### src/rtl/fir_stream_sequencer.sv
// Feeds buffered upstream samples to myFIR one at a time (inputValid pulse),
// waits for outputValid and returns each result on a valid/ready stream.
module fir_stream_sequencer #(
    parameter int InputWidth    = 16,
    parameter int OutputWidth   = 38,
    parameter int FifoDepth     = 8,
    parameter int TimeoutCycles = 255
) (
    input  logic                   clk,
    input  logic                   rst,
    input  logic                   s_valid,
    output logic                   s_ready,
    input  logic [InputWidth-1:0]  s_data,
    output logic                   inputValid,
    output logic [InputWidth-1:0]  FIR_input,
    input  logic                   outputValid,
    input  logic [OutputWidth-1:0] FIR_output,
    output logic                   m_valid,
    input  logic                   m_ready,
    output logic [OutputWidth-1:0] m_data,
    output logic [31:0]            sample_count,
    output logic                   timeout_err
);
    // state  | meaning
    // IDLE   | wait for a buffered sample, load FIR_input from FIFO head
    // ISSUE  | inputValid pulse, FIFO pop
    // WAIT   | wait for outputValid or timeout
    // OUTPUT | hold m_valid/m_data until downstream accepts

    localparam int PtrW = $clog2(FifoDepth);
    localparam int CntW = $clog2(TimeoutCycles + 1);
    localparam logic [PtrW:0]   FillFull = (PtrW + 1)'(FifoDepth);
    localparam logic [CntW-1:0] TmoLoad  = CntW'(TimeoutCycles - 1);

    typedef enum logic [1:0] {IDLE, ISSUE, WAIT, OUTPUT} state_t;

    state_t                r_state;
    state_t                w_next;

    logic [InputWidth-1:0] r_mem [FifoDepth];
    logic [PtrW-1:0]       r_wr_ptr;
    logic [PtrW-1:0]       r_rd_ptr;
    logic [PtrW:0]         r_fill;
    logic [CntW-1:0]       r_tmo_cnt;

    logic                  w_push;
    logic                  w_pop;
    logic                  w_empty;
    logic                  w_full;
    logic                  w_load;
    logic                  w_capture;
    logic                  w_timeout;
    logic                  w_done;

    assign w_empty = (r_fill == '0);
    assign w_full  = (r_fill == FillFull);
    assign s_ready = !w_full;
    assign w_push  = s_valid && !w_full;

    always_ff @(posedge clk or posedge rst) begin
        if (rst) r_state <= IDLE;
        else     r_state <= w_next;
    end

    always_comb begin
        w_next = r_state;
        case (r_state)
            IDLE:    if (!w_empty) w_next = ISSUE;
            ISSUE:   w_next = WAIT;
            WAIT: begin
                if (outputValid)           w_next = OUTPUT;
                else if (r_tmo_cnt == '0)  w_next = IDLE;
            end
            OUTPUT:  if (m_ready) w_next = IDLE;
            default: w_next = IDLE;
        endcase
    end

    always_comb begin
        w_load     = 1'b0;
        inputValid = 1'b0;
        w_pop      = 1'b0;
        w_capture  = 1'b0;
        w_timeout  = 1'b0;
        w_done     = 1'b0;
        case (r_state)
            IDLE:   w_load = !w_empty;
            ISSUE: begin
                inputValid = 1'b1;
                w_pop      = 1'b1;
            end
            WAIT: begin
                w_capture = outputValid;
                w_timeout = !outputValid && (r_tmo_cnt == '0);
            end
            OUTPUT: w_done = m_valid && m_ready;
            default: ;
        endcase
    end

    always_ff @(posedge clk) begin
        if (w_push) r_mem[r_wr_ptr] <= s_data;
    end

    always_ff @(posedge clk or posedge rst) begin
        if (rst) begin
            r_wr_ptr <= '0;
            r_rd_ptr <= '0;
            r_fill   <= '0;
        end else begin
            if (w_push) r_wr_ptr <= r_wr_ptr + PtrW'(1);
            if (w_pop)  r_rd_ptr <= r_rd_ptr + PtrW'(1);
            case ({w_push, w_pop})
                2'b10:   r_fill <= r_fill + (PtrW + 1)'(1);
                2'b01:   r_fill <= r_fill - (PtrW + 1)'(1);
                default: r_fill <= r_fill;
            endcase
        end
    end

    // Down-counter loaded as WAIT is entered; terminal count 0 means the last WAIT cycle.
    always_ff @(posedge clk or posedge rst) begin
        if (rst) begin
            r_tmo_cnt <= '0;
        end else if (r_state == ISSUE) begin
            r_tmo_cnt <= TmoLoad;
        end else if (r_state == WAIT && !outputValid && r_tmo_cnt != '0) begin
            r_tmo_cnt <= r_tmo_cnt - CntW'(1);
        end
    end

    always_ff @(posedge clk or posedge rst) begin
        if (rst) begin
            FIR_input    <= '0;
            m_valid      <= 1'b0;
            m_data       <= '0;
            sample_count <= '0;
            timeout_err  <= 1'b0;
        end else begin
            if (w_load)    FIR_input <= r_mem[r_rd_ptr];
            if (w_capture) begin
                m_data  <= FIR_output;
                m_valid <= 1'b1;
            end else if (w_done) begin
                m_valid <= 1'b0;
            end
            if (w_done)    sample_count <= sample_count + 32'd1;
            if (w_timeout) timeout_err  <= 1'b1;
        end
    end
endmodule

### config.mk
export PLATFORM = ihp-sg13g2
export DESIGN_NAME = fir_stream_sequencer
export DESIGN_NICKNAME = d
export VERILOG_FILES = /design/src/rtl/fir_stream_sequencer.sv
export SDC_FILE = /design/constraint.sdc
export NUM_CORES = 1
export LEC_CHECK = 0
export BUFFER_PORTS_ARGS = -buffer_cell sg13g2_buf_2
export CELL_PAD_IN_SITES_DETAIL_PLACEMENT = 2
export CELL_PAD_IN_SITES_GLOBAL_PLACEMENT = 2
export CORE_ASPECT_RATIO = 0.6
export CORE_MARGIN = 24
export CORE_UTILIZATION = 38
export CTS_CLUSTER_DIAMETER = 150
export DETAILED_ROUTE_END_ITERATION = 8
export HOLD_SLACK_MARGIN = 0.12
export MAX_ROUTING_LAYER = Metal4
export PLACE_DENSITY_LB_ADDON = 0.1
export SETUP_SLACK_MARGIN = 0.4
export SYNTH_ARGS = -nofsm -noshare
export SYNTH_HDL_FRONTEND = slang
export SYNTH_SLANG_ARGS = --single-unit
### constraint.sdc
create_clock -name clk -period 1.95 [get_ports clk]
set_input_delay 0.0975 -clock clk [delete_from_list [all_inputs] [get_ports clk]]
set_output_delay 0.0975 -clock clk [all_outputs]
set_load 0.005 [all_outputs]
Word level (Yosys, flattened, before mapping) --
Memories as Yosys holds them, arrays and structs flattened. A register that Yosys moved wholly into a read port is not among the register bits. Cells that the tools add are included.
Storage, ports and cells: memories 1, input bits 59, output and inout port bits 90, logic and storage cells 58, bits in registers 92, bits in writable memories 128
Memories:
- r_mem | depth 8, width 16, read ports 1, clocked after Yosys merged registers in 1, write ports 1, RTL line 40 | logic [InputWidth-1:0] r_mem [FifoDepth];
Operators by class: reductions and logical operators 16, mux-type cells 17, equal/unequal tests 9, $add $sub $neg 6
Operator list (number):
- $add A32 B1 Y32 const B | 1
- $mux W8 | 2
- $mux W1 | 9
- $logic_not A8 Y1 | 1
- $mux W2 | 4
- $pmux W2 S4 | 1
- $pmux W4 S2 | 1
- $reduce_bool A8 Y1 | 1
- $sub A8 B1 Y8 const B | 1
- $add A3 B1 Y3 const B | 2
- $eq A2 B2 Y1 const B | 3
- $reduce_bool A2 Y1 | 3
- $logic_and A1 B1 Y1 | 5
- $add A4 B1 Y4 const B | 1
- $eq A2 B1 Y1 const B | 2
- $eq A4 B4 Y1 const B | 1
- $logic_not A4 Y1 | 1
- $ne A2 B2 Y1 const B | 2
- $sub A4 B1 Y4 const B | 1
- $logic_not A1 Y1 | 3
- $ne A3 B3 Y1 const B | 1
- $reduce_and A3 Y1 | 1
- $logic_not A2 Y1 | 1

Depth between registers and ports, before layout --
Gate-level depths: netlist (run 1).
depth in word-level cells 5, depth in mapped cells 8, gate-level depth less buffers 6

Worst setup path after synthesis (run 1) --
OpenSTA, ideal clock, no wires.
kind register -> register, start point register r_state[1], end point register sample_count[17], setup time 123 ps, arrival time 1118 ps, clock period less this slack 1241 ps, path buffers 2, stages on the path, launching flop included 8, setup slack 709 ps, data required time 1827 ps, cells stage by stage dfrbpq_1 -> buf_16 -> nand3_1 -> nor4_2 -> and2_1 -> buf_8 -> nand4_1 -> xnor2_1
On the way: word-level cells in the longest chain between the ends 2
RTL lines:
- start, declared | RTL line 37 | state_t r_state;
- start signal, assigned | RTL line 62 | else r_state <= w_next;
- $eq A2 B2 Y1 | RTL line 86 | case (r_state)
- $mux W1 | RTL line 86
- end signal, assigned | RTL line 147 | if (w_done) sample_count <= sample_count + 32'd1;
- end, declared | RTL line 21 | output logic [31:0] sample_count,
Every way passes these cells. A chain may end at the register's enable or synchronous reset.

Worst setup path after layout (run 1) --
start point register r_fill[2], end point memory r_mem[1][2]
On the way: word-level cells in the longest chain between the ends 5
RTL lines:
- start, declared | RTL line 43 | logic [PtrW:0] r_fill;
- start signal, assigned | RTL line 114 | 2'b10: r_fill <= r_fill + (PtrW + 1)'(1);
- start signal, assigned | RTL line 115 | 2'b01: r_fill <= r_fill - (PtrW + 1)'(1);
- start signal, assigned | RTL line 116 | default: r_fill <= r_fill;
- $eq A4 B4 Y1 | RTL line 56 | assign w_full = (r_fill == FillFull);
- $logic_not A1 Y1 | RTL line 58 | assign w_push = s_valid && !w_full;
- $logic_and A1 B1 Y1 | RTL line 58
- $mux W1 | RTL line 102 | if (w_push) r_mem[r_wr_ptr] <= s_data;
- $mux W1 (implied by the code) | RTL line 102
- end, declared | RTL line 40
Every way passes these cells.

==> impl_metrics.tcl, run 1 <==
set metrics [dict create \
    status "completed" \
    max_stage_delay_ns 0.31 \
    setup_tns_ns 0 \
    dr_total_vias 6791 \
    fin_skew_ns 0.005567 \
    critPathKind "register to register" \
    areaGrowthSynthToFinish_pct 25.80 \
    grt_max_degree 9 \
    clk_latency_ns 0.26 \
    r2r-end "r_mem[1][2]$_DFFE_PP_" \
    clock.fmax_mhz 693.8 \
    mostFrequentLayoutCell "dfrbpq_1" \
    start_kind "register" \
    synth.distinct_cells 32 \
    grt_pass1_vias 7959 \
    cts-buffers-inserted 39 \
    min_period_ns 1.441 \
    fin_area_sq_mm 0.02405 \
    routed_wl_microns 40250 \
    crit_slowest_cell "buf_1" \
    r2r_setup_slack_ns 0.51 \
    yosys_warnings 1 \
    drv_fanout 0 \
    worstMarginPinSlew_ns 0.3289 \
    fin_util_pct 48.84 \
    die_w_microns 337.6 \
    routed-wl-metal3_microns 19970 \
    crit_path_end "r_mem[1][2]$_DFFE_PP_" \
    finalHoldViolations 0 \
    die_h_microns 221.7 \
    layout_common_cells "dfrbpq_1 (236), mux2_1 (166), buf_2 (166), tiehi (128), buf_1 (60)" \
    setup_viol 0 \
    ys_seq_area_share_pct 60.48 \
    num_antenna_cells 0 \
    seqCellArea_sq_mm 0.01156 \
    taps 0 \
    highest-signal-layer "Metal4" \
    antenna_found_initial 0 \
    synthTopCellsByArea "dfrbpq_1 (60%), mux2_1 (16%), mux4_1 (6.4%), xnor2_1 (2.4%), a21oi_1 (1.9%)" \
    htree_num_levels 3 \
    post_drt_wl_per_cell_microns 35.00 \
    synth_ff_type "dfrbpq_1" \
    timing.rr.start "r_fill[2]$_DFFE_PP0P_" \
    synth.ff_latch_count 236 \
    hold_path.class "input pin to register" \
    critPathMaxFanout 8 \
    drive_gt1_share_pct 18.87 \
    gp_congestion 0.6401 \
    powerDensity_mw_per_mm2 809.9 \
    drv_cap 0 \
    cp.arrival_ns 1.58 \
    nFillCells 2845 \
    drtIter0Drc 190 \
    vias_per_cell 5.905 \
    slew_viol_final 0 \
    finalPower_mw 19.48 \
    gr-total-overflow 0 \
    path_cells "nor3_2, a21oi_1, nand2_1, nor2b_1, buf_1, mux2_1" \
    peakVddDrop_v 0.01720 \
    num_rows 45 \
    maxSlewHeadroom_pct 86.88 \
    fp.dieArea_sq_mm 0.07485 \
    synth_cells 762 \
    detail-route-antenna-nets 0 \
    firstDrtPassIters 4 \
    syn_area_per_cell_sq_um 25.09 \
    cp-startpoint "r_fill[2]$_DFFE_PP0P_" \
    cts-root-buf "buf_16" \
    cts_tree "built" \
    coreArea_sq_mm 0.04923 \
    metal4_wirelength_microns 59 \
    endpoint_kind "register" \
    yosysTopAreaCell "dfrbpq_1" \
    yosysTopAreaCellShare_pct 60.48 \
    track_usage_pct 9.656 \
    port-buffer-count 148 \
    grt_pass1_wl_microns 60230 \
    clock_sinks 236 \
    start_util_pct 38.83 \
    leakagePower_nw 1739 \
    required_ns 2.09 \
    metal2Wirelength_microns 20220 \
    fin_nets 1208 \
    rr_worst_depth 6 \
    multiInputGateArea_sq_mm 0.006733 \
    synthesis.area_sq_mm 0.01912 \
    route.detailed.drc 0 \
    clkSlewWorstSetupHoldPaths_ns 0.03 \
    pin_count 149 \
    clock_path_buffers 3 \
    period_share_pct 73.91 \
    dpl.hpwl_microns 29340 \
    post_dp_cell_area_sq_mm 0.02116 \
    rsz0062_at_grt "true" \
]
-- worst min-delay path by stage --
| stage | startpoint | to | slack [ns] | depth (start not counted) |
|---|---|---|---|---|
| floorplan | m_ready | sample_count[0]$_DFFE_PP0P_ | 0.22 | 2 |
| global placement | timeout_err$_DFFE_PP0P_ | timeout_err$_DFFE_PP0P_ | 0.27 | 2 |
| detailed placement | sample_count[31]$_DFFE_PP0P_ | sample_count[31]$_DFFE_PP0P_ | 0.28 | 1 |
| CTS | s_valid | r_fill[1]$_DFFE_PP0P_ | 0.16 | 4 |
| global route | s_valid | r_wr_ptr[0]$_DFFE_PP0P_ | 0.20 | 4 |
| finish | s_valid | r_fill[1]$_DFFE_PP0P_ | 0.17 | 4 |
-- flip-flops by register name, indices dropped and copies added (netlist names) --
name,flops
r_fill,4
sample_count,32
timeout_err,1
r_state,2
m_data,38
r_wr_ptr,3
r_rd_ptr,3
r_mem,128
FIR_input,16
r_tmo_cnt,8
m_valid,1
-- cell families after synthesis --
group / after synthesis / share of synthesized area, %
xor gates and xnor gates: 42 / 3.189
other: 1 / 0.03797
AOI/OAI and AO/OA: 60 / 2.914
muxes: 198 / 22.13
buffers and inverters: 77 / 4.319
DFF: 236 / 60.48
and+or+nand+nor: 148 / 6.929
-- timing repair --
action | in CTS | in global routing
setup buffers | 1 | 7
hold buffers | 56 | 0
pin swaps | 1 | 4
setup endpoints to repair | 8 | 132
resized for setup | 3 | 9
endpoints found under the hold margin | 169 | 0
-- critical path, delay by kind of cell (launching register included) --
family,cells,cell delay [ns]
mux,1,0.23
buf+inv,1,0.31
flops,1,0.26
simple gates,3,0.35
compound gates,1,0.16
-- layer usage --
layer	GRT usage, %	vias to the layer above
Metal1	-	3550
Metal2	15.36	3227
Metal3	12.76	14
Metal4	0	0
Metal5	-	-
-- area by class of cell --
type	instances	share of cell area (%)
repair buffers	284	12.00
tie cells	128	3.863
clock buffers	41	7.734
multi-input cells	448	28.00
clock inverters	1	0.04527
inverters	12	0.2867
flip-flops and latches	236	48.08
-- synth_stat cells, types with 2 or more instances --
| library cell | number |
|---|---|
| a21o_1 | 3 |
| a21oi_1 | 40 |
| and2_1 | 3 |
| and3_1 | 2 |
| buf_1 | 38 |
| buf_2 | 7 |
| buf_4 | 8 |
| buf_8 | 11 |
| dfrbpq_1 | 236 |
| inv_1 | 12 |
| mux2_1 | 166 |
| mux4_1 | 32 |
| nand2_1 | 24 |
| nand2b_1 | 7 |
| nand3_1 | 22 |
| nand3b_1 | 3 |
| nand4_1 | 7 |
| nor2_1 | 35 |
| nor2b_1 | 23 |
| nor3_1 | 12 |
| nor4_1 | 3 |
| nor4_2 | 3 |
| o21ai_1 | 16 |
| xnor2_1 | 31 |
| xor2_1 | 11 |
-- stage by stage --
stage                     hold slack, ns  worst slack [ns]  cells
after floorplan                   0.2247            0.6990    889
after global placement            0.2708            0.4144   1044
after detailed placement          0.2763            0.4006   1044
after CTS                         0.1557            0.4008   1143
after global routing              0.1984            0.3681   1150
final                             0.1705            0.5087   1150
-- report_power, final --
group | switching (mW) | internal, mW
Clock | 1.52 | 3.06
Sequential | 0.844 | 9.41
Combinational | 1.86 | 2.77
Total | 4.23 | 15.3
(Power assumes the default switching activity.)
==> run 2: changes to the inputs <==
Settings changed: ABC_AREA from default to 1, CORE_UTILIZATION 38 to 39.
Clock period 1.95 ns to 1.5 ns, I/O delays scaled along.
==> run 2 against run 1 <==
  * Setup slack lost 0.46 ns
  * Global-route usage grew 5.0 points
  * Die area shrank 2.5%
  * Highest routed layer unchanged
  * Sequential share of layout area shrank 7.8 points
  * Synthesized area shrank 0.45%
  * Count of clock-buffer cells in the layout is the same
  * Sequential power grew 33%
  * Largest power group unchanged
  * Critical endpoint is now r_mem[1][11]$_DFFE_PP_
==> impl_metrics.tcl, run 2 <==
set metrics [dict create \
    status "completed" \
    peakVddDrop_v 0.01451 \
    detail-route-antenna-nets 0 \
    track_usage_pct 14.67 \
    cts-root-buf "buf_16" \
    synth.most_common_cell "dfrbpq_1" \
    routed-wl-metal3_microns 31060 \
    synth_ff_type "dfrbpq_1" \
    drv_fanout 0 \
    top_regs "r_mem (128), m_data (38), sample_count (32)" \
    metal2Wirelength_microns 40510 \
    dr_total_vias 10671 \
    largest_reg_flops 128 \
    synthTopCellsByArea "dfrbpq_1 (61%), o21ai_1 (6.1%), nand2_1 (5.6%), a21oi_1 (4.2%), nand3_1 (3.9%)" \
    drive_gt1_share_pct 36.39 \
    clock.fmax_mhz 689.1 \
    gp_congestion 0.6808 \
    die_w_microns 333.2 \
    yosysTopAreaCellShare_pct 60.75 \
    finalHoldViolations 0 \
    clock_path_buffers 3 \
    min_period_ns 1.451 \
    ys_seq_area_share_pct 60.75 \
    grt_pass1_wl_microns 88210 \
    timing.rr.start "r_fill[1]$_DFFE_PP0P_" \
    post_drt_wl_per_cell_microns 44.35 \
    die_h_microns 219.1 \
    route.detailed.drc 0 \
    period_share_pct 96.75 \
    areaGrowthSynthToFinish_pct 51.48 \
    endpoint_kind "register" \
    instances_no_fill 1661 \
    yosys_warnings 1 \
    start_util_pct 40.13 \
    taps 0 \
    critPathKind "register to register" \
    mostFrequentLayoutCell "dfrbpq_1" \
    clock_sinks 236 \
    vias_per_cell 6.424 \
    place_inst 1408 \
    fin_skew_ns 0.006497 \
    clkSlewWorstSetupHoldPaths_ns 0.03 \
    metal4_wirelength_microns 2104 \
    dpl.hpwl_microns 39120 \
    hold_path.class "input pin to async pin" \
    nFillCells 2623 \
    r2r-end "r_mem[1][11]$_DFFE_PP_" \
    cts_tree "built" \
    layout_common_cells "dfrbpq_1 (206), buf_2 (194), buf_1 (135), o21ai_1 (129), tiehi (128)" \
    cp.arrival_ns 1.55 \
    synth.ff_latch_count 236 \
    routed_wl_microns 73660 \
    r2r_setup_slack_ns 0.05 \
    drtIter0Drc 596 \
    slew_viol_final 0 \
    gr-total-overflow 0 \
    synth.distinct_cells 28 \
    leakagePower_nw 1411 \
    num_rows 44 \
    start_kind "register" \
    maxSlewHeadroom_pct 85.22 \
    regMostFlops "r_mem" \
    pin_count 149 \
    port-buffer-count 148 \
    drv_cap 0 \
    syn_area_per_cell_sq_um 17.87 \
    grt_max_degree 9 \
    worstMarginPinSlew_ns 0.3705 \
    cts-buffers-inserted 39 \
    coreArea_sq_mm 0.04742 \
    yosys-top-cells-count "dfrbpq_1 (236), nand2_1 (147), o21ai_1 (129)" \
    fp.dieArea_sq_mm 0.07300 \
    powerDensity_mw_per_mm2 1027 \
    setup_viol 0 \
    synthesis.area_sq_mm 0.01903 \
    clk_latency_ns 0.26 \
    synth_cells 1065 \
    fin_nets 1718 \
    firstDrtPassIters 5 \
    whs_ns 0.2233 \
    rsz0062_at_grt "true" \
    htree_num_levels 3 \
    rr_worst_depth 11 \
    antenna_found_initial 1 \
    critPathMaxFanout 4 \
    required_ns 1.60 \
    yosysTopAreaCell "dfrbpq_1" \
    grt_pass1_vias 10742 \
]
run 2: cell count changes after synthesis, sizes merged, moves of 49 or more:
| cell | delta |
|---|---|
| inv | +75 |
| o21ai | +113 |
| mux2 | -128 |
| nand3 | +59 |
| a21oi | +49 |
| nor2 | +49 |
| nand2 | +131 |
run 2: kinds of logic (layout without fill, tap and decap cells):
group                     after synthesis  count (layout)  synth area share [%]
AOI/OAI and AO/OA                     234             234                 11.38
and+or+nand+nor                       386             386                 16.81
xor gates and xnor gates               30              30                 2.288
other                                   1             129               0.03814
buffers and inverters                 140             608                 5.110
DFF                                   236             236                 60.75
muxes                                  38              38                 3.623
run 2: through the flow:
step	TNS (ns)	power [mW]	worst slack, ns	util, %	instance area, sq um
floorplan	0	16.49	0.3926	-	19970
global placement	0	19.12	0.1137	46.10	21860
detailed placement	0	19.42	0.05522	46.10	21860
CTS	0	27.06	0.2247	57.36	27200
global route	-0.01774	30.55	-0.009057	60.79	28830
finish	0	29.60	0.04881	60.79	28830
run 2: power by group:
| group | internal [mW] | switching (mW) |
|---|---|---|
| Combinational | 4.49 | 5.22 |
| Clock | 3.99 | 2.24 |
| Sequential | 12.2 | 1.46 |
run 2: worst max path at each step:
| stage | start | depth (start not counted) | endpoint | slack [ns] |
|---|---|---|---|---|
| 2_1_floorplan | r_fill[0]$_DFFE_PP0P_ | 9 | r_mem[3][12]$_DFFE_PP_ | 0.39 |
| 3_3_place_gp | r_fill[0]$_DFFE_PP0P_ | 9 | r_mem[7][10]$_DFFE_PP_ | 0.11 |
| 3_5_place_dp | r_fill[0]$_DFFE_PP0P_ | 9 | r_mem[7][2]$_DFFE_PP_ | 0.06 |
| 4_1_cts | r_fill[0]$_DFFE_PP0P_ | 10 | s_ready | 0.22 |
| 5_1_grt | r_fill[1]$_DFFE_PP0P_ | 13 | r_fill[3]$_DFFE_PP0P_ | -0.009 |
| 6_report | r_fill[1]$_DFFE_PP0P_ | 11 | r_mem[1][11]$_DFFE_PP_ | 0.05 |
run 2: cell type report:
class,count,area [sq um],area share (%)
Clock inverter,1,10.89,0.03776
Multi-Input combinational cell,688,7303,25.33
Inverter,87,547.9,1.901
Clock buffer,41,1860,6.451
Sequential cell,236,11620,40.29
Timing Repair Buffer,479,6557,22.75
Tie cell,128,929.0,3.222
Antenna cell,1,5.443,0.01888
run 2: worst max-delay path, stage by stage (launching register included):
cell and delay (ns):
dfrbpq_2 0.21, nor2_2 0.06, nand3_1 0.06, buf_2 0.09
nand2_2 0.08, inv_4 0.05, nand2_2 0.10, nor2_2 0.11
nand2_2 0.15, buf_8 0.14, buf_8 0.08, o21ai_1 0.15
run 2: metal layers:
metal   up-vias  global-route usage, %  part of all wire (%)
Metal1     4812                      -                     -
Metal2     5557                  25.33                    55
Metal3      302                  17.80                    42
Metal4        0                0.01759                   2.9
Metal5        -                      -                     0
run 2: timing repair:
action,CTS,global route
pin swaps,31,52
endpoints found under the hold margin,56,0
setup buffers,101,55
setup endpoints to repair,188,218
hold buffers,54,0
gates resized for setup,296,195
